[src/rtl/port_io_controller.sv]
// -----------------------------------------------------------------------------
// port_io_controller
//
// Peripheral-side partner of the CPU output-port and input-port registers.
//
//   Outbound: every word the CPU writes to its output port (cpu_out_load) is
//   captured into a small first-word-fall-through FIFO. The FIFO is drained
//   to an external device over a valid/ready handshake.
//
//   Inbound: one word is accepted from an external device over valid/ready.
//   It is held on cpu_in_data until the CPU pulses cpu_in_read.
//
// Ports
//   clock          system clock, all state changes on the rising edge
//   clear          synchronous active-high reset, overrides every other input
//   cpu_bus_data   CPU bus value, sampled when cpu_out_load=1
//   cpu_out_load   CPU output-port write enable
//   cpu_in_read    CPU input-port read strobe; one pulse consumes one word
//   cpu_in_data    inbound holding register, drives the CPU input port
//   cpu_in_full    inbound holding register holds an unread word
//   dev_out_data   FIFO head word; holds the last popped word when empty
//   dev_out_valid  FIFO non-empty
//   dev_out_ready  device takes the head word this cycle
//   dev_in_data    device word
//   dev_in_valid   device offers a word
//   dev_in_ready   controller accepts a word this cycle (registered decode)
//   out_count      outbound FIFO occupancy
//   out_ovf        sticky flag: an outbound word was dropped
//   out_drop_cnt   saturating count of dropped outbound words
//                  (present only when PORT_IO_DROP_COUNT_EN is defined)
//
// Build option
//   PORT_IO_DROP_COUNT_EN : adds out_drop_cnt; out_ovf is then derived from it.
// -----------------------------------------------------------------------------
module port_io_controller #(
  parameter int DATA_W    = 32,
  parameter int OUT_DEPTH = 4
) (
  input  logic                         clock,
  input  logic                         clear,
  input  logic [DATA_W-1:0]            cpu_bus_data,
  input  logic                         cpu_out_load,
  input  logic                         cpu_in_read,
  output logic [DATA_W-1:0]            cpu_in_data,
  output logic                         cpu_in_full,
  output logic [DATA_W-1:0]            dev_out_data,
  output logic                         dev_out_valid,
  input  logic                         dev_out_ready,
  input  logic [DATA_W-1:0]            dev_in_data,
  input  logic                         dev_in_valid,
  output logic                         dev_in_ready,
  output logic [$clog2(OUT_DEPTH):0]   out_count,
`ifdef PORT_IO_DROP_COUNT_EN
  output logic                         out_ovf,
  output logic [7:0]                   out_drop_cnt
`else
  output logic                         out_ovf
`endif
);

  localparam int PTR_W = $clog2(OUT_DEPTH);
  localparam int CNT_W = PTR_W + 1;

  // ---------------------------------------------------------------------------
  // Outbound FIFO
  // ---------------------------------------------------------------------------
  logic [DATA_W-1:0] mem [OUT_DEPTH];
  logic [PTR_W-1:0]  wr_ptr_reg, wr_ptr_next;
  logic [PTR_W-1:0]  rd_ptr_reg, rd_ptr_next;
  logic [PTR_W-1:0]  rd_ptr_inc;
  logic [CNT_W-1:0]  count_reg, count_next;
  logic [DATA_W-1:0] head_reg, head_next;
  logic              fifo_full;
  logic              push;
  logic              pop;
  logic              drop;

  assign fifo_full  = (count_reg == CNT_W'(OUT_DEPTH));
  assign pop        = (count_reg != '0) && dev_out_ready;
  // A coincident pop frees a slot, so a write at full is still accepted.
  assign push       = cpu_out_load && (!fifo_full || pop);
  assign drop       = cpu_out_load && fifo_full && !pop;
  assign rd_ptr_inc = rd_ptr_reg + PTR_W'(1);

  always_comb begin
    wr_ptr_next = push ? wr_ptr_reg + PTR_W'(1) : wr_ptr_reg;
    rd_ptr_next = pop  ? rd_ptr_inc             : rd_ptr_reg;
    count_next  = count_reg;
    case ({push, pop})
      2'b10:   count_next = count_reg + CNT_W'(1);
      2'b01:   count_next = count_reg - CNT_W'(1);
      default: count_next = count_reg;
    endcase
  end

  // head_reg is the registered read port of the FIFO. It is reloaded whenever
  // the head entry changes. When the FIFO goes empty it keeps the last popped
  // word. The new head comes straight from the bus when the incoming word
  // becomes the head: an empty FIFO, or the only entry being popped.
  always_comb begin
    head_next = head_reg;
    if (count_next != '0) begin
      if ((count_reg == '0) || (pop && (count_reg == CNT_W'(1)))) begin
        head_next = cpu_bus_data;
      end else if (pop) begin
        head_next = mem[rd_ptr_inc];
      end
    end
  end

  // Storage array carries no reset; the pointers and count define validity.
  always_ff @(posedge clock) begin
    if (push) begin
      mem[wr_ptr_reg] <= cpu_bus_data;
    end
  end

  always_ff @(posedge clock) begin
    if (clear) begin
      wr_ptr_reg <= '0;
      rd_ptr_reg <= '0;
      count_reg  <= '0;
      head_reg   <= '0;
    end else begin
      wr_ptr_reg <= wr_ptr_next;
      rd_ptr_reg <= rd_ptr_next;
      count_reg  <= count_next;
      head_reg   <= head_next;
    end
  end

  assign dev_out_data  = head_reg;
  assign dev_out_valid = (count_reg != '0);
  assign out_count     = count_reg;

  // ---------------------------------------------------------------------------
  // Drop reporting
  // ---------------------------------------------------------------------------
`ifdef PORT_IO_DROP_COUNT_EN
  logic [7:0] drop_cnt_reg;

  always_ff @(posedge clock) begin
    if (clear) begin
      drop_cnt_reg <= '0;
    end else if (drop && (drop_cnt_reg != 8'hFF)) begin
      drop_cnt_reg <= drop_cnt_reg + 8'd1;
    end
  end

  assign out_drop_cnt = drop_cnt_reg;
  assign out_ovf      = (drop_cnt_reg != 8'd0);
`else
  logic ovf_reg;

  always_ff @(posedge clock) begin
    if (clear) begin
      ovf_reg <= 1'b0;
    end else if (drop) begin
      ovf_reg <= 1'b1;
    end
  end

  assign out_ovf = ovf_reg;
`endif

  // ---------------------------------------------------------------------------
  // Inbound path: two-state FSM plus holding register
  // ---------------------------------------------------------------------------
  typedef enum logic {
    IN_EMPTY = 1'b0,
    IN_FULL  = 1'b1
  } in_state_t;

  in_state_t         in_state_reg, in_state_next;
  logic [DATA_W-1:0] in_data_reg;

  // State register
  always_ff @(posedge clock) begin
    if (clear) begin
      in_state_reg <= IN_EMPTY;
    end else begin
      in_state_reg <= in_state_next;
    end
  end

  // Next-state logic. A read in IN_FULL only returns to IN_EMPTY, so a word
  // offered in that same cycle waits for the following edge.
  always_comb begin
    in_state_next = in_state_reg;
    case (in_state_reg)
      IN_EMPTY: if (dev_in_valid) in_state_next = IN_FULL;
      IN_FULL:  if (cpu_in_read)  in_state_next = IN_EMPTY;
      default:  in_state_next = IN_EMPTY;
    endcase
  end

  // Output decode. It depends only on the state register, so dev_in_ready has
  // no combinational path from dev_in_valid.
  always_comb begin
    dev_in_ready = 1'b0;
    cpu_in_full  = 1'b0;
    case (in_state_reg)
      IN_EMPTY: dev_in_ready = 1'b1;
      IN_FULL:  cpu_in_full  = 1'b1;
      default:  dev_in_ready = 1'b0;
    endcase
  end

  // Holding register keeps its value after a read (stale data stays visible).
  always_ff @(posedge clock) begin
    if (clear) begin
      in_data_reg <= '0;
    end else if ((in_state_reg == IN_EMPTY) && dev_in_valid) begin
      in_data_reg <= dev_in_data;
    end
  end

  assign cpu_in_data = in_data_reg;

endmodule

[config.mk]
export PLATFORM = ihp-sg13g2
export DESIGN_NAME = port_io_controller
export DESIGN_NICKNAME = d
export VERILOG_FILES = /design/src/rtl/port_io_controller.sv
export SDC_FILE = /design/constraint.sdc
export NUM_CORES = 1
export LEC_CHECK = 0
export ABC_CLOCK_PERIOD_IN_PS = 1600
export BUFFER_PORTS_ARGS = -buffer_cell sg13g2_buf_2
export CORE_MARGIN = 20
export CORE_UTILIZATION = 56
export CTS_CLUSTER_SIZE = 4
export DETAILED_ROUTE_END_ITERATION = 6
export MAX_ROUTING_LAYER = Metal4
export PLACE_DENSITY = 0.85
export SLEW_MARGIN = 10
export SYNTH_ARGS = -nofsm -noshare
export SYNTH_HDL_FRONTEND = slang
export SYNTH_SLANG_ARGS = --single-unit
[constraint.sdc]
create_clock -name clock -period 1.6 [get_ports clock]
set_clock_uncertainty 0.15 [all_clocks]
set_input_delay 0.08 -clock clock [delete_from_list [all_inputs] [get_ports clock]]
set_output_delay 0.08 -clock clock [all_outputs]
set_load 0.03 [all_outputs]
[ihp-sg13g2_excerpts/config.mk]
# From ihp-sg13g2/config.mk (excerpt)
# A value set with ?= is a default, which the design's own settings replace.
export DONT_USE_CELLS += \
sg13g2_lgcp_1 \
sg13g2_sighold \
sg13g2_slgcp_1 \
sg13g2_dfrbp_2
export IO_PLACER_V ?= Metal2
export IO_PLACER_H ?= Metal3
export CORE_MARGIN ?= 17.5
export PLACE_DENSITY ?= 0.65
export MIN_ROUTING_LAYER    ?= Metal2
export MAX_ROUTING_LAYER    ?= Metal5
[ihp-sg13g2_excerpts/tech.lef]
# From ihp-sg13g2/lef/sg13g2_tech.lef (excerpt)
LAYER Metal2
  TYPE ROUTING ;
  DIRECTION VERTICAL ;
  PITCH 0.48 ;
  WIDTH 0.20 ;
END Metal2
LAYER Metal3
  TYPE ROUTING ;
  DIRECTION HORIZONTAL ;
  PITCH 0.42 ;
  WIDTH 0.20 ;
END Metal3
LAYER Metal4
  TYPE ROUTING ;
  DIRECTION VERTICAL ;
  PITCH 0.48 ;
  WIDTH 0.20 ;
END Metal4
LAYER Metal5
  TYPE ROUTING ;
  DIRECTION HORIZONTAL ;
  PITCH 0.42 ;
  WIDTH 0.20 ;
END Metal5
# From ihp-sg13g2/lef/sg13g2_stdcell.lef (excerpt)
SITE CoreSite
  CLASS CORE ;
  SIZE 0.48 BY 3.78 ;
END CoreSite
[ihp-sg13g2_excerpts/setRC.tcl]
# From ihp-sg13g2/setRC.tcl (excerpt)
# kohm/um and pF/um, for estimates until the routed wires are extracted.
set_layer_rc -layer Metal2 -resistance 2.53519E-03 -capacitance 1.69121E-04
set_layer_rc -layer Metal3 -resistance 1.54329E-03 -capacitance 1.82832E-04
set_layer_rc -layer Metal4 -resistance 6.31424E-04 -capacitance 1.66454E-04
set_layer_rc -layer Metal5 -resistance 6.84051E-04 -capacitance 8.57431E-05
set_wire_rc -signal -resistance 2.07259E-03 -capacitance 1.73072E-04
set_wire_rc -clock -resistance 2.48603E-03 -capacitance 1.44812E-04
[ihp-sg13g2_excerpts/cells.lib]
/* Parts of the Liberty data used for synthesis and timing (excerpt, values as in the source). It
   holds, for a selection of cell families, the type with the most instances after synthesis of the
   first run. It also covers part of the worst setup path after synthesis of the first run. Some of
   that path's arcs have their delay table, with only the index points near the path's slews and
   loads. Where several tables fit an arc's edges, the slowest sets its delay; tables that set no
   delay on this path are left out. Further tables are examples, with their first few index points
   only. Everything else is left out. */
/* ihp-sg13g2/lib/sg13g2_stdcell_typ_1p20V_25C.lib */
library (sg13g2_stdcell_typ_1p20V_25C) {
  delay_model : table_lookup;
  capacitive_load_unit (1,pf);
  leakage_power_unit : "1pW";
  time_unit : "1ns";
  voltage_unit : "1V";
  nom_temperature : 25;
  nom_voltage : 1.2;
  operating_conditions (sg13g2_stdcell_typ_1p20V_25C) {
    process : 1;
    temperature : 25;
    voltage : 1.2;
  }
  lu_table_template (TIMING_DELAY_7x7ds1) {
    variable_1 : input_net_transition;
    variable_2 : total_output_net_capacitance;
  }
  power_lut_template (passive_POWER_7x1ds1) {
    variable_1 : input_transition_time;
  }
  cell (sg13g2_a21oi_1) {
    area : 9.072;
    cell_leakage_power : 114.477;
    pin (Y) {
      direction : "output";
      function : "!((A1*A2)+B1)";
      max_capacitance : 0.3;
    }
    pin (A1) {
      direction : "input";
      capacitance : 0.00301392;
    }
    pin (A2) {
      direction : "input";
      capacitance : 0.00304949;
    }
    pin (B1) {
      direction : "input";
      capacitance : 0.00287829;
    }
  }
  cell (sg13g2_buf_4) {
    area : 14.5152;
    pin (X) {
      direction : "output";
      function : "A";
      max_capacitance : 1.2;
      timing () {
        related_pin : "A";
        timing_sense : positive_unate;
        timing_type : combinational;
        cell_fall (TIMING_DELAY_7x7ds1) {
          index_1 ("0.0186, 0.0966");
          index_2 ("0.001, 0.0936");
          values ( \
            "0.0624446, 0.126646", \
            "0.0998451, 0.165055" \
          );
        }
      }
    }
    pin (A) {
      direction : "input";
      capacitance : 0.00370215;
    }
  }
  cell (sg13g2_buf_8) {
    area : 23.5872;
    pin (X) {
      direction : "output";
      function : "A";
      max_capacitance : 2.4;
      timing () {
        related_pin : "A";
        timing_sense : positive_unate;
        timing_type : combinational;
        cell_rise (TIMING_DELAY_7x7ds1) {
          index_1 ("0.174, 0.3294");
          index_2 ("0.001, 0.1872, 0.312");
          values ( \
            "0.118276, 0.194256, 0.23788", \
            "0.153844, 0.234287, 0.277558" \
          );
        }
      }
    }
    pin (A) {
      direction : "input";
      capacitance : 0.00856578;
    }
  }
  cell (sg13g2_dfrbpq_1) {
    area : 48.9888;
    cell_leakage_power : 510.516;
    pin (Q) {
      direction : "output";
      function : "IQ";
      max_capacitance : 0.3;
      timing () {
        related_pin : "CLK";
        timing_sense : non_unate;
        timing_type : rising_edge;
        cell_rise (TIMING_DELAY_7x7ds1) {
          index_1 ("0.0186, 0.0966");
          index_2 ("0.039, 0.0648, 0.108");
          values ( \
            "0.264872, 0.336742, 0.456284", \
            "0.303134, 0.374646, 0.494267" \
          );
        }
      }
    }
    pin (CLK) {
      direction : "input";
      capacitance : 0.00276968;
      internal_power () {
        rise_power (passive_POWER_7x1ds1) {
          index_1 ("0.0186, 0.0966, 0.174");
          values ( \
            "0.0110468, 0.0106605, 0.0106869" \
          );
        }
      }
    }
    pin (D) {
      direction : "input";
      capacitance : 0.00141962;
    }
    pin (RESET_B) {
      direction : "input";
      capacitance : 0.00508666;
    }
    ff (IQ,IQN) {
      clear : "RESET_B'";
      clocked_on : "CLK";
      next_state : "D";
    }
  }
  cell (sg13g2_mux2_1) {
    area : 18.144;
    cell_leakage_power : 246.339;
    pin (X) {
      direction : "output";
      function : "(!S*A0)+(S*A1)";
      max_capacitance : 0.3;
      timing () {
        related_pin : "S";
        timing_sense : negative_unate;
        timing_type : combinational;
        when : "(A0 * !A1)";
        cell_fall (TIMING_DELAY_7x7ds1) {
          index_1 ("0.0186, 0.0966, 0.174");
          index_2 ("0.001, 0.0234, 0.039");
          values ( \
            "0.138607, 0.204684, 0.240811", \
            "0.171992, 0.237997, 0.274246", \
            "0.193266, 0.259153, 0.295551" \
          );
        }
      }
    }
    pin (A0) {
      direction : "input";
      capacitance : 0.00278055;
    }
    pin (A1) {
      direction : "input";
      capacitance : 0.00288461;
    }
    pin (S) {
      direction : "input";
      capacitance : 0.00505031;
    }
  }
  cell (sg13g2_nand2_1) {
    area : 7.2576;
    cell_leakage_power : 81.2456;
    pin (Y) {
      direction : "output";
      function : "!(A*B)";
      max_capacitance : 0.3;
    }
    pin (A) {
      direction : "input";
      capacitance : 0.00288593;
    }
    pin (B) {
      direction : "input";
      capacitance : 0.00297812;
    }
  }
  cell (sg13g2_nand2b_2) {
    area : 14.5152;
    pin (Y) {
      direction : "output";
      function : "!(!A_N*B)";
      max_capacitance : 0.6;
      timing () {
        related_pin : "A_N";
        timing_sense : positive_unate;
        timing_type : combinational;
        cell_rise (TIMING_DELAY_7x7ds1) {
          index_1 ("0.174, 0.3294");
          index_2 ("0.001, 0.0468, 0.078");
          values ( \
            "0.133942, 0.204032, 0.247426", \
            "0.172589, 0.24539, 0.288625" \
          );
        }
      }
    }
    pin (A_N) {
      direction : "input";
      capacitance : 0.00219968;
    }
    pin (B) {
      direction : "input";
      capacitance : 0.00561566;
    }
  }
  cell (sg13g2_nor3_2) {
    area : 16.3296;
    pin (Y) {
      direction : "output";
      function : "!(A+B+C)";
      max_capacitance : 0.6;
      timing () {
        related_pin : "C";
        timing_sense : negative_unate;
        timing_type : combinational;
        cell_rise (TIMING_DELAY_7x7ds1) {
          index_1 ("0.0186, 0.0966, 0.174");
          index_2 ("0.001, 0.0468, 0.078");
          values ( \
            "0.0462979, 0.253526, 0.390759", \
            "0.0695274, 0.282839, 0.420789", \
            "0.0837911, 0.313448, 0.451341" \
          );
        }
      }
    }
    pin (A) {
      direction : "input";
      capacitance : 0.00575969;
    }
    pin (B) {
      direction : "input";
      capacitance : 0.0057518;
    }
    pin (C) {
      direction : "input";
      capacitance : 0.00557185;
    }
  }
  cell (sg13g2_o21ai_1) {
    area : 9.072;
    pin (Y) {
      direction : "output";
      function : "!((A1+A2)*B1)";
      max_capacitance : 0.3;
      timing () {
        related_pin : "A1";
        timing_sense : negative_unate;
        timing_type : combinational;
        cell_fall (TIMING_DELAY_7x7ds1) {
          index_1 ("0.0186, 0.0966");
          index_2 ("0.001, 0.0234");
          values ( \
            "0.0463427, 0.141384", \
            "0.0732122, 0.176555" \
          );
        }
      }
    }
    pin (A1) {
      direction : "input";
      capacitance : 0.00337155;
    }
    pin (A2) {
      direction : "input";
      capacitance : 0.0033406;
    }
    pin (B1) {
      direction : "input";
      capacitance : 0.00320963;
    }
  }
}
Cells and area after synthesis of the first run, for the excerpt's cell types
{"cell": "dfrbpq_1", "n": 201, "total_area_um2": 9846.7}
{"cell": "nand2_1", "n": 132, "total_area_um2": 958.0}
{"cell": "mux2_1", "n": 128, "total_area_um2": 2322.4}
{"cell": "a21oi_1", "n": 39, "total_area_um2": 353.8}
{"cell": "buf_8", "n": 11, "total_area_um2": 259.5}
{"cell": "buf_4", "n": 6, "total_area_um2": 87.1}
{"cell": "nor3_2", "n": 3, "total_area_um2": 49.0}
{"cell": "o21ai_1", "n": 3, "total_area_um2": 27.2}
{"cell": "nand2b_2", "n": 1, "total_area_um2": 14.5}
{"cell": "other types (20)", "n": 173, "total_area_um2": 2553.5}
{"cell": "total", "n": 697, "total_area_um2": 16471.7}

Worst setup path after synthesis of the first run, arc by arc
Ideal clock, no wire load.
{"block": "synth_path_start", "path_type": "register -> register", "launch_clk_at_ns": 0.0000}
{"cell": "dfrbpq_1", "pins": "CLK -> Q", "edge_in_out": "rise -> rise", "input_transition_ns": 0.0000, "load_pF": 0.0450, "arc_delay_ns": 0.2726}
{"cell": "nand2b_2", "pins": "A_N -> Y", "edge_in_out": "rise -> rise", "input_transition_ns": 0.1898, "load_pF": 0.0088, "arc_delay_ns": 0.1498}
{"cell": "o21ai_1", "pins": "A1 -> Y", "edge_in_out": "rise -> fall", "input_transition_ns": 0.0420, "load_pF": 0.0036, "arc_delay_ns": 0.0655}
{"cell": "buf_4", "pins": "A -> X", "edge_in_out": "fall -> fall", "input_transition_ns": 0.0434, "load_pF": 0.0263, "arc_delay_ns": 0.0919}
{"cell": "nor3_2", "pins": "C -> Y", "edge_in_out": "fall -> rise", "input_transition_ns": 0.0355, "load_pF": 0.0363, "arc_delay_ns": 0.2122}
{"cell": "buf_8", "pins": "A -> X", "edge_in_out": "rise -> rise", "input_transition_ns": 0.2593, "load_pF": 0.0510, "arc_delay_ns": 0.1588}
{"cell": "mux2_1", "pins": "S -> X", "edge_in_out": "rise -> fall", "input_transition_ns": 0.0483, "load_pF": 0.0014, "arc_delay_ns": 0.1526}
{"block": "synth_path_end", "arrival_ns": 1.1034, "t_required_ns": 1.3284, "slack_ns": 0.2250}

==> flow_summary.json, run 1 <==
{
  "startpoint_type": "flop",
  "final-hold-violation-count": 0,
  "synthSimpleGateAreaFrac_pct": 9.87,
  "crit_path_frequent_cell": "buf_1",
  "routed_wl_um": 37200,
  "cts_htree_levels": 3,
  "p_comb_share_pct": 9.6,
  "first_pass_iters": 4,
  "synth_comb_area_leader": "multiplexers",
  "rrSetupSlack_ns": 0.08,
  "grt_pass1_vias": 7389,
  "cp_max_fo": 8,
  "insertion_delay_ns": 0.32,
  "fillers": 839,
  "critPathCaptureType": "flop",
  "cts_made_buffers": 60,
  "dieHeight_um": 212,
  "drv_cap": 0,
  "vias": 7037,
  "p_leak_nw": 572,
  "largest_reg_flops": 128,
  "power_frac_clock_pct": 41.7,
  "setup_viol": 0,
  "utilization_pct": 82.1,
  "synthXorXnorAreaFrac_pct": 0.352,
  "relSlewSlack_pct": 86.3,
  "drive_above_1_share_pct": 20.7,
  "area_delta_synth_final_pct": 41.7,
  "grt_pass1_wl_um": 55500,
  "drc": 0,
  "muxShareOfSynthArea_pct": 21.5,
  "worst_hold_slack_ns": 0.0317,
  "timing.final.ws_setup_ns": 0.0809,
  "pwr_density_cell_nw_per_um2": 764,
  "yosysSeqAreaShare_pct": 59.8,
  "syn_area_um2": 16500,
  "worst_pin_slew_ns": 0.344,
  "clock_path_buffers": 3,
  "wl_per_cell_um": 30.8,
  "io-pin-count": 141,
  "p_int_mw": 14.7,
  "rows": 44,
  "ant_nets": 0,
  "place_ws_ns": 0.0166,
  "path_buf_inv": 3,
  "fin_crit_ns": 1.52,
  "status": "complete, no violations",
  "die_w_um": 212,
  "synth_compound_area_share_pct": 4.50,
  "via_per_inst": 5.82,
  "syn_avg_cell_area_um2": 23.6,
  "hpwlAfterDp_um": 23700,
  "setup_tns_ns": 0,
  "grt_antenna_before_repair": 0,
  "n_antenna_cell": 0,
  "mostFrequentLayoutCells": "dfrbpq_1 (201), tiehi (201), buf_2 (163), nand2_1 (132), mux2_1 (128)",
  "max_freq_mhz": 658,
  "tritoncts": "done",
  "drt_iter0_drc": 419,
  "ys.warnings.count": 1,
  "overflow": 0,
  "switchingPower_mw": 3.13,
  "crit_type": "reg2reg",
  "arrival_ns": 1.56,
  "regMostFlops": "mem",
  "cp.required_ns": 1.64,
  "dieArea_um2": 44700,
  "synth-seq-cells": 201,
  "yosysTopAreaCellShare_pct": 59.8,
  "synthTopCellsByArea": "dfrbpq_1 (60%), mux2_1 (14%), mux4_1 (7.4%), nand2_1 (5.8%), a21oi_1 (2.1%)",
  "slowest_delay_ns": 0.22,
  "fanout_violations": 0,
  "floorplan.initialDensity_pct": 58.0,
  "core-area_um2": 28400,
  "clk_pin_slew_ns": 0.02,
  "grt_use_total_pct": 15.0,
  "nets": 1274,
  "synth_largest_area_cell": "dfrbpq_1",
  "rsz0062_at_grt": "no",
  "critPathSlowestCell": "and2_2",
  "yosysUniqueCellTypes": 29,
  "cp_cell_sequence": "buf_1, buf_1, or3_1, and2_2, buf_2, nand2_1, nand3_1",
  "p_sw_share_pct": 17.5,
  "root_buffer": "buf_8",
  "tap_cells": 0,
  "period_share_pct": 94.9,
  "portBuffers": 140,
  "hold_path.class": "in2reg",
  "ir_drop_uv": 8120,
  "cp_top_family": "simple AND/OR/NAND/NOR gates",
  "syn_inst": 697,
  "clock_sinks": 201,
  "place_congestion": 0.725,
  "synth_ff_type": "dfrbpq_1",
  "p_seq_share_pct": 48.7,
  "grt_max_degree": 9,
  "final_max_slew_viol_count": 0
}
-- power groups by stage --
stage | logic (mW) | clock network [mW] | registers [mW]
after global routing | 1.84 | 7.68 | 8.76
after detailed placement | 1.52 | 0 | 8.69
after floorplan | 1.09 | 0 | 8.63
after global placement | 1.47 | 0 | 8.65
final | 1.72 | 7.44 | 8.68
after CTS | 1.66 | 7.46 | 8.66
-- what timing repair did --
item,in CTS,in global routing
endpoints found under the hold margin,200,0
setup endpoints to repair,5,72
resized for setup,0,5
gates cloned,0,0
setup buffers,2,4
hold buffers,73,0
pin swaps,1,3
-- cells by family (layout without fill, tap and decap cells) --
logic type             after synthesis  after routing
flip-flops                         201            201
AND/OR/NAND/NOR                    199            199
multiplexers                       160            160
AO/OA/AOI/OAI                       75             75
other                                1            201
buffers and inverters               57            369
XOR/XNOR                             4              4
-- metrics by stage --
step | total power [mW] | instance area [um2] | cells
floorplan | 9.71 | 17900 | 897
global placement | 10.1 | 19300 | 1063
detailed placement | 10.2 | 19300 | 1063
CTS | 17.8 | 23300 | 1205
global route | 18.3 | 23300 | 1209
finish | 17.8 | 23300 | 1209
-- per-layer routing --
layer / track usage, % / vias up / wire, um
Metal1: - / 3502 / -
Metal2: 29.8 / 3304 / 21200
Metal4: 0.465 / 0 / 1550
Metal5: - / - / 0
Metal3: 14.8 / 231 / 14400
-- cell usage after synthesis, drive strengths merged, types with 4 or more instances --
cell / number
nand2b: 6
nand3: 35
buf: 53
dfrbpq: 201
nor2b: 4
nor2: 9
inv: 4
a21oi: 39
a22oi: 32
mux2: 128
nand2: 132
mux4: 32
-- worst min-delay path, stage by stage --
cell     delay [ns]
buf_2          0.06
nand2_1        0.14
nand2_1        0.09
a21oi_1        0.07
-- path summary, 6_finish.rpt --
path | start | end | cells after the start
worst max-delay path | out_count[1]$_SDFF_PP0_ | dev_out_data[15]$_SDFFE_PP0P_ | 7
worst min-delay path | dev_in_valid | cpu_in_data[31]$_SDFFE_PP0P_ | 4
worst max register to register | out_count[1]$_SDFF_PP0_ | dev_out_data[15]$_SDFFE_PP0P_ | 7
worst min register to register | cpu_in_data[31]$_SDFFE_PP0P_ | cpu_in_data[31]$_SDFFE_PP0P_ | 2
-- layout make-up --
class | count | area [um2] | area share, %
clock buffer | 65 | 2750 | 11.8
clock inverter | 2 | 12.7 | 0.0544
inverter | 4 | 21.8 | 0.0933
multi-input combinational | 438 | 5970 | 25.6
sequential | 201 | 9850 | 42.2
tie | 201 | 1460 | 6.25
timing repair buffer | 298 | 3270 | 14.0
(Power assumes the default switching activity.)
==> inputs of run 2 (changes only) <==
- CELL_PAD_IN_SITES_DETAIL_PLACEMENT: unset -> 1
- CELL_PAD_IN_SITES_GLOBAL_PLACEMENT: unset -> 2
- CORE_UTILIZATION: 56 -> 41
- CTS_CLUSTER_SIZE: 4 -> 8
- SETUP_SLACK_MARGIN: unset -> 0.5
==> run 2 against run 1 <==
  * The run now ends with negative hold slack unresolved
  * Final area up 3.0%
  * Combinational power up 13%
  * Wire length increased by 4.0%
  * Worst hold slack lost 0.052 ns
  * Critical path depth is 1 higher
  * Critical path type unchanged
  * Largest power group unchanged
==> flow_summary.json, run 2 (synthesis gave the netlist of run 1 again) <==
{
  "final_cells": 1227,
  "routed_wl_um": 38700,
  "cts_made_buffers": 31,
  "grt_pass1_wl_um": 57600,
  "hold_start": "dev_out_ready",
  "floorplan.initialDensity_pct": 41.9,
  "critPathCaptureType": "flop",
  "cp-endpoint": "mem[2][0]$_DFFE_PP_",
  "area_delta_synth_final_pct": 45.9,
  "overflow": 0,
  "critPathSlowestCell": "dfrbpq_2",
  "cp.required_ns": 1.63,
  "violations": "negative hold slack",
  "max_freq_mhz": 732,
  "hold_path.class": "in2reg",
  "hpwlAfterDp_um": 25400,
  "startpoint": "out_count[0]$_SDFF_PP0_",
  "slowest_delay_ns": 0.19,
  "place_ws_ns": 0.0507,
  "cts_htree_levels": 2,
  "io-pin-count": 141,
  "reg2reg_to": "mem[2][0]$_DFFE_PP_",
  "rows": 52,
  "setup_tns_ns": 0,
  "fin_crit_ns": 1.37,
  "crit_type": "reg2reg",
  "final-hold-violation-count": 1,
  "core-area_um2": 39300,
  "rrSetupSlack_ns": 0.23,
  "nets": 1295,
  "setup_viol": 0,
  "clock_path_buffers": 3,
  "dieArea_um2": 57800,
  "ff2ff_path_depth": 8,
  "grt_use_total_pct": 11.8,
  "ir_drop_uv": 13100,
  "wl_metal4_um": 249,
  "final_common_cell": "tiehi",
  "tritoncts": "done",
  "status": "finished with violations",
  "vias": 6766,
  "fillers": 2235,
  "tap_cells": 0,
  "p_leak_nw": 1070,
  "mostFrequentLayoutCells": "tiehi (201), dfrbpq_1 (197), buf_2 (161), mux2_1 (128), nand2_1 (101)",
  "dr_wl_metal3_um": 16300,
  "arrival_ns": 1.39,
  "timing.final.ws_setup_ns": 0.235,
  "regMostFlops": "mem",
  "startpoint_type": "flop",
  "largest_reg_flops": 128,
  "period_share_pct": 85.3,
  "rsz0062_at_grt": "yes",
  "r2r_start": "out_count[0]$_SDFF_PP0_",
  "die_w_um": 240,
  "worst_pin_slew_ns": 0.206,
  "grt_pass1_vias": 7534,
  "first_pass_iters": 4,
  "root_buffer": "buf_8",
  "wl_per_cell_um": 31.5,
  "ant_nets": 0,
  "final_max_slew_viol_count": 0,
  "relSlewSlack_pct": 91.8,
  "portBuffers": 140,
  "highest_layer": "Metal4",
  "place_congestion": 0.670,
  "fanout_violations": 0,
  "drive_above_1_share_pct": 26.5,
  "drt_iter0_drc": 262,
  "insertion_delay_ns": 0.30,
  "grt_antenna_before_repair": 0,
  "drc": 0,
  "wl_metal2_um": 22100,
  "cp_max_fo": 6,
  "n_antenna_cell": 0,
  "worst_hold_slack_ns": -0.0205,
  "pwr_density_cell_nw_per_um2": 622,
  "cp_cell_sequence": "nand2b_2, o21ai_1, buf_2, buf_2, nor3_2, buf_8, buf_8, mux2_1",
  "grt_max_degree": 9,
  "regArea_um2": 9850,
  "clk_pin_slew_ns": 0.03,
  "dieHeight_um": 240,
  "multi_input_comb_area_um2": 6110,
  "post-place-cells": 1069,
  "via_per_inst": 5.51,
  "clock_sinks": 201,
  "drv_cap": 0
}
[run 2: cell count changes in the layout (fill, tap and decap cells not counted), sizes merged]
cell,before,now
dlygate4sd3,73,68
dlygate4sd2,0,1
buf,290,313
inv,6,5
[run 2: critical path, delay by kind of cell (launching register included)]
family          cells  cell delay, ns
compound gates      1            0.07
mux                 1            0.18
simple gates        2            0.23
buf+inv             4            0.42
flops               1            0.19
[run 2: how the worst min path moves through the flow]
stage | to | slack, ns | cells past startpoint
after floorplan | cpu_in_data[0]$_SDFFE_PP0P_ | 0.04 | 2
after global placement | cpu_in_data[25]$_SDFFE_PP0P_ | 0.10 | 3
after detailed placement | cpu_in_data[20]$_SDFFE_PP0P_ | 0.11 | 3
after CTS | mem[1][22]$_DFFE_PP_ | -0.15 | 2
after global routing | out_ovf$_SDFFE_PP0P_ | -0.03 | 5
final | out_ovf$_SDFFE_PP0P_ | -0.02 | 5
[run 2: report_power, final]
group / total (mW) / internal [mW] / switching [mW]
Combinational: 1.95 / 1.21 / 0.733
Sequential: 8.66 / 8.24 / 0.417
Clock: 4.34 / 2.85 / 1.49
[run 2: cell type report]
cell class	count	share of cell area (%)
clock buffers	34	5.96
tie cells	201	6.07
multi-input cells	438	25.4
repair buffers	348	21.4
flip-flops and latches	201	41.0
inverters	4	0.0981
clock inverters	1	0.0226
[run 2: routing by layer]
metal	global-route usage, %	up-vias
Metal1	-	3544
Metal2	22.0	3179
Metal3	13.0	43
Metal4	0	0
Metal5	-	-
[run 2: stage by stage]
step	power, mW	util, %	cell area, um2
2_1_floorplan	9.75	-	18100
5_1_grt	15.4	61.1	24000
3_3_place_gp	10.2	49.2	19400
4_1_cts	14.9	59.5	23400
6_report	14.9	61.1	24000
3_5_place_dp	10.2	49.2	19400
[run 2: repair_timing]
| item | in CTS | in global routing |
|---|---|---|
| endpoints found under the hold margin | 201 | 6 |
| setup buffers | 42 | 12 |
| pin swaps | 57 | 22 |
| hold buffers | 68 | 1 |
| resized for setup | 151 | 73 |
| endpoints found under the setup margin | 179 | 195 |
==> inputs of run 3 (changes only) <==
==> constraint.sdc (replaced) <==
create_clock -name clock -period 1.6 [get_ports clock]
set_clock_uncertainty 0.15 [all_clocks]
set_input_delay 0.24 -clock clock [delete_from_list [all_inputs] [get_ports clock]]
set_output_delay 0.24 -clock clock [all_outputs]
set_load 0.03 [all_outputs]
==> run 3 against run 2 <==
  * The run now ends clean
  * Non-clock buffer count shrank 44
  * Worst hold slack gained 0.042 ns
  * Cell count shrank 3.6%
  * Sequential share of layout area grew 2.1 points
  * First-iteration DRC count grew 1.1%
  * Utilization shrank 2.9 points
  * Sequential cell count is the same
  * Register-to-register slack gained 0.04 ns
  * Critical path type unchanged
  * Critical endpoint is now mem[2][29]$_DFFE_PP_
  * Highest routed layer unchanged
  * Worst setup slack gained 0.044 ns
  * Die area is the same
==> flow_summary.json, run 3 (synthesis gave the netlist of run 1 again) <==
{
  "status": "complete, no violations",
  "arrival_ns": 1.35,
  "root_buffer": "buf_8",
  "busiest_layer": "Metal2",
  "slowest_delay_ns": 0.19,
  "cp.required_ns": 1.63,
  "path_buf_inv": 4,
  "die_w_um": 240,
  "startpoint_type": "flop",
  "drive_above_1_share_pct": 23.9,
  "first_pass_iters": 4,
  "rsz0062_at_grt": "yes",
  "place_ws_ns": -0.106,
  "wl_per_cell_um": 30.8,
  "cts_made_buffers": 31,
  "crit_type": "reg2reg",
  "tritoncts": "done",
  "largest_reg_flops": 128,
  "fanout_violations": 0,
  "timing.final.ws_setup_ns": 0.279,
  "cp_top_family": "buffers and inverters",
  "metal4_usage_pct": 0,
  "pwr_density_cell_nw_per_um2": 648,
  "io-pin-count": 141,
  "p_comb_share_pct": 12.3,
  "core-area_um2": 39300,
  "grt_max_degree": 9,
  "n_antenna_cell": 0,
  "drt_iter0_drc": 265,
  "use_metal2_pct": 20.3,
  "clock_path_buffers": 3,
  "cp_cell_sequence": "or2_2, o21ai_1, buf_2, buf_1, nor3_2, buf_8, buf_4, mux2_1",
  "clk_pin_slew_ns": 0.03,
  "final_max_slew_viol_count": 0,
  "post-place-cells": 1071,
  "ir_drop_uv": 25000,
  "cp_max_fo": 8,
  "relSlewSlack_pct": 91.9,
  "overflow": 0,
  "critPathCaptureType": "flop",
  "max_freq_mhz": 757,
  "grt_pass1_wl_um": 54700,
  "grt_antenna_before_repair": 0,
  "power_frac_clock_pct": 29.3,
  "vias": 6478,
  "via_per_inst": 5.48,
  "ant_nets": 0,
  "grt_util_metal3_pct": 12.9,
  "hold_path.class": "in2reg",
  "drv_cap": 0,
  "place_congestion": 0.669,
  "routed_wl_um": 36400,
  "p_leak_nw": 1120,
  "nets": 1251,
  "dieArea_um2": 57800,
  "final_cells": 1183,
  "grt_use_total_pct": 11.2,
  "floorplan.initialDensity_pct": 41.9,
  "critPathSlowestCell": "dfrbpq_2",
  "rows": 52,
  "clock_sinks": 201,
  "portBuffers": 140,
  "drc": 0,
  "cts_htree_levels": 2,
  "worst_pin_slew_ns": 0.202,
  "final_common_cell": "tiehi",
  "period_share_pct": 82.6,
  "area_delta_synth_final_pct": 39.0,
  "insertion_delay_ns": 0.31,
  "p_int_mw": 12.2,
  "regMostFlops": "mem",
  "dieHeight_um": 240,
  "setup_tns_ns": 0,
  "final-hold-violation-count": 0,
  "p_seq_share_pct": 58.3,
  "grt_pass1_vias": 7359,
  "setup_viol": 0,
  "hpwlAfterDp_um": 26000,
  "mostFrequentLayoutCells": "tiehi (201), dfrbpq_1 (192), buf_2 (157), nand2_1 (130), mux2_1 (128)",
  "fin_crit_ns": 1.32,
  "tap_cells": 0,
  "p_sw_share_pct": 17.6,
  "switchingPower_mw": 2.62
}
## run 3: cell count changes in the layout (fill, tap and decap cells not counted), sizes merged
| cell | previous run | this run |
|---|---|---|
| buf | 313 | 296 |
| dlygate4sd3 | 68 | 42 |
| dlygate4sd2 | 1 | 0 |
## run 3: path summary, 6_finish.rpt
check | start | slack, ns | cells past startpoint | endpoint
max | out_count[1]$_SDFF_PP0_ | 0.28 | 8 | mem[2][29]$_DFFE_PP_
min reg2reg | out_ovf$_SDFFE_PP0P_ | 0.14 | 2 | out_ovf$_SDFFE_PP0P_
min | cpu_bus_data[4] | 0.02 | 2 | mem[2][4]$_DFFE_PP_
max reg2reg | out_count[1]$_SDFF_PP0_ | 0.28 | 8 | mem[2][29]$_DFFE_PP_
## run 3: worst register-to-register path, stage by stage (launching register included)
cell,delay (ns)
dfrbpq_2,0.19
or2_2,0.09
o21ai_1,0.06
buf_2,0.11
buf_1,0.08
nor3_2,0.10
buf_8,0.13
buf_4,0.12
mux2_1,0.17
## run 3: through the flow
stage / instance area [um2] / power (mW) / hold WS [ns] / utilization [%]
2_1_floorplan: 18100 / 9.75 / 0.146 / -
6_report: 22900 / 14.8 / 0.0217 / 58.2
4_1_cts: 22500 / 14.8 / 0.000465 / 57.1
3_3_place_gp: 19400 / 10.2 / 0.130 / 49.3
3_5_place_dp: 19400 / 10.3 / 0.135 / 49.3
5_1_grt: 22900 / 15.3 / 0.00244 / 58.2
## run 3: area by class of cell
type / count / area, um2
tie cells: 201 / 1460
flip-flops and latches: 201 / 9860
clock buffers: 34 / 1430
multi-input cells: 438 / 6000
clock inverters: 1 / 5.44
fillers: 2321 / 16500
inverters: 4 / 25.4
repair buffers: 304 / 4110
## run 3: metal layers
layer | vias to the layer above | routed length, um | part of all wire (%)
Metal1 | 3447 | - | -
Metal2 | 2985 | 20200 | 55
Metal3 | 46 | 16000 | 44
Metal4 | 0 | 267 | 0.73
Metal5 | - | 0 | 0
## run 3: power groups by stage
stage	logic [mW]	clock network [mW]	registers [mW]
2_1_floorplan	1.12	0	8.63
3_3_place_gp	1.51	0	8.68
3_5_place_dp	1.55	0	8.71
4_1_cts	1.76	4.39	8.66
5_1_grt	1.97	4.58	8.74
6_report	1.83	4.35	8.66
## run 3: timing repair
item | CTS | global route
pin swaps | 6 | 8
setup buffers | 23 | 12
hold endpoints to repair | 40 | 4
gates resized for setup | 94 | 52
endpoints found under the setup margin | 182 | 203
hold buffers | 39 | 3
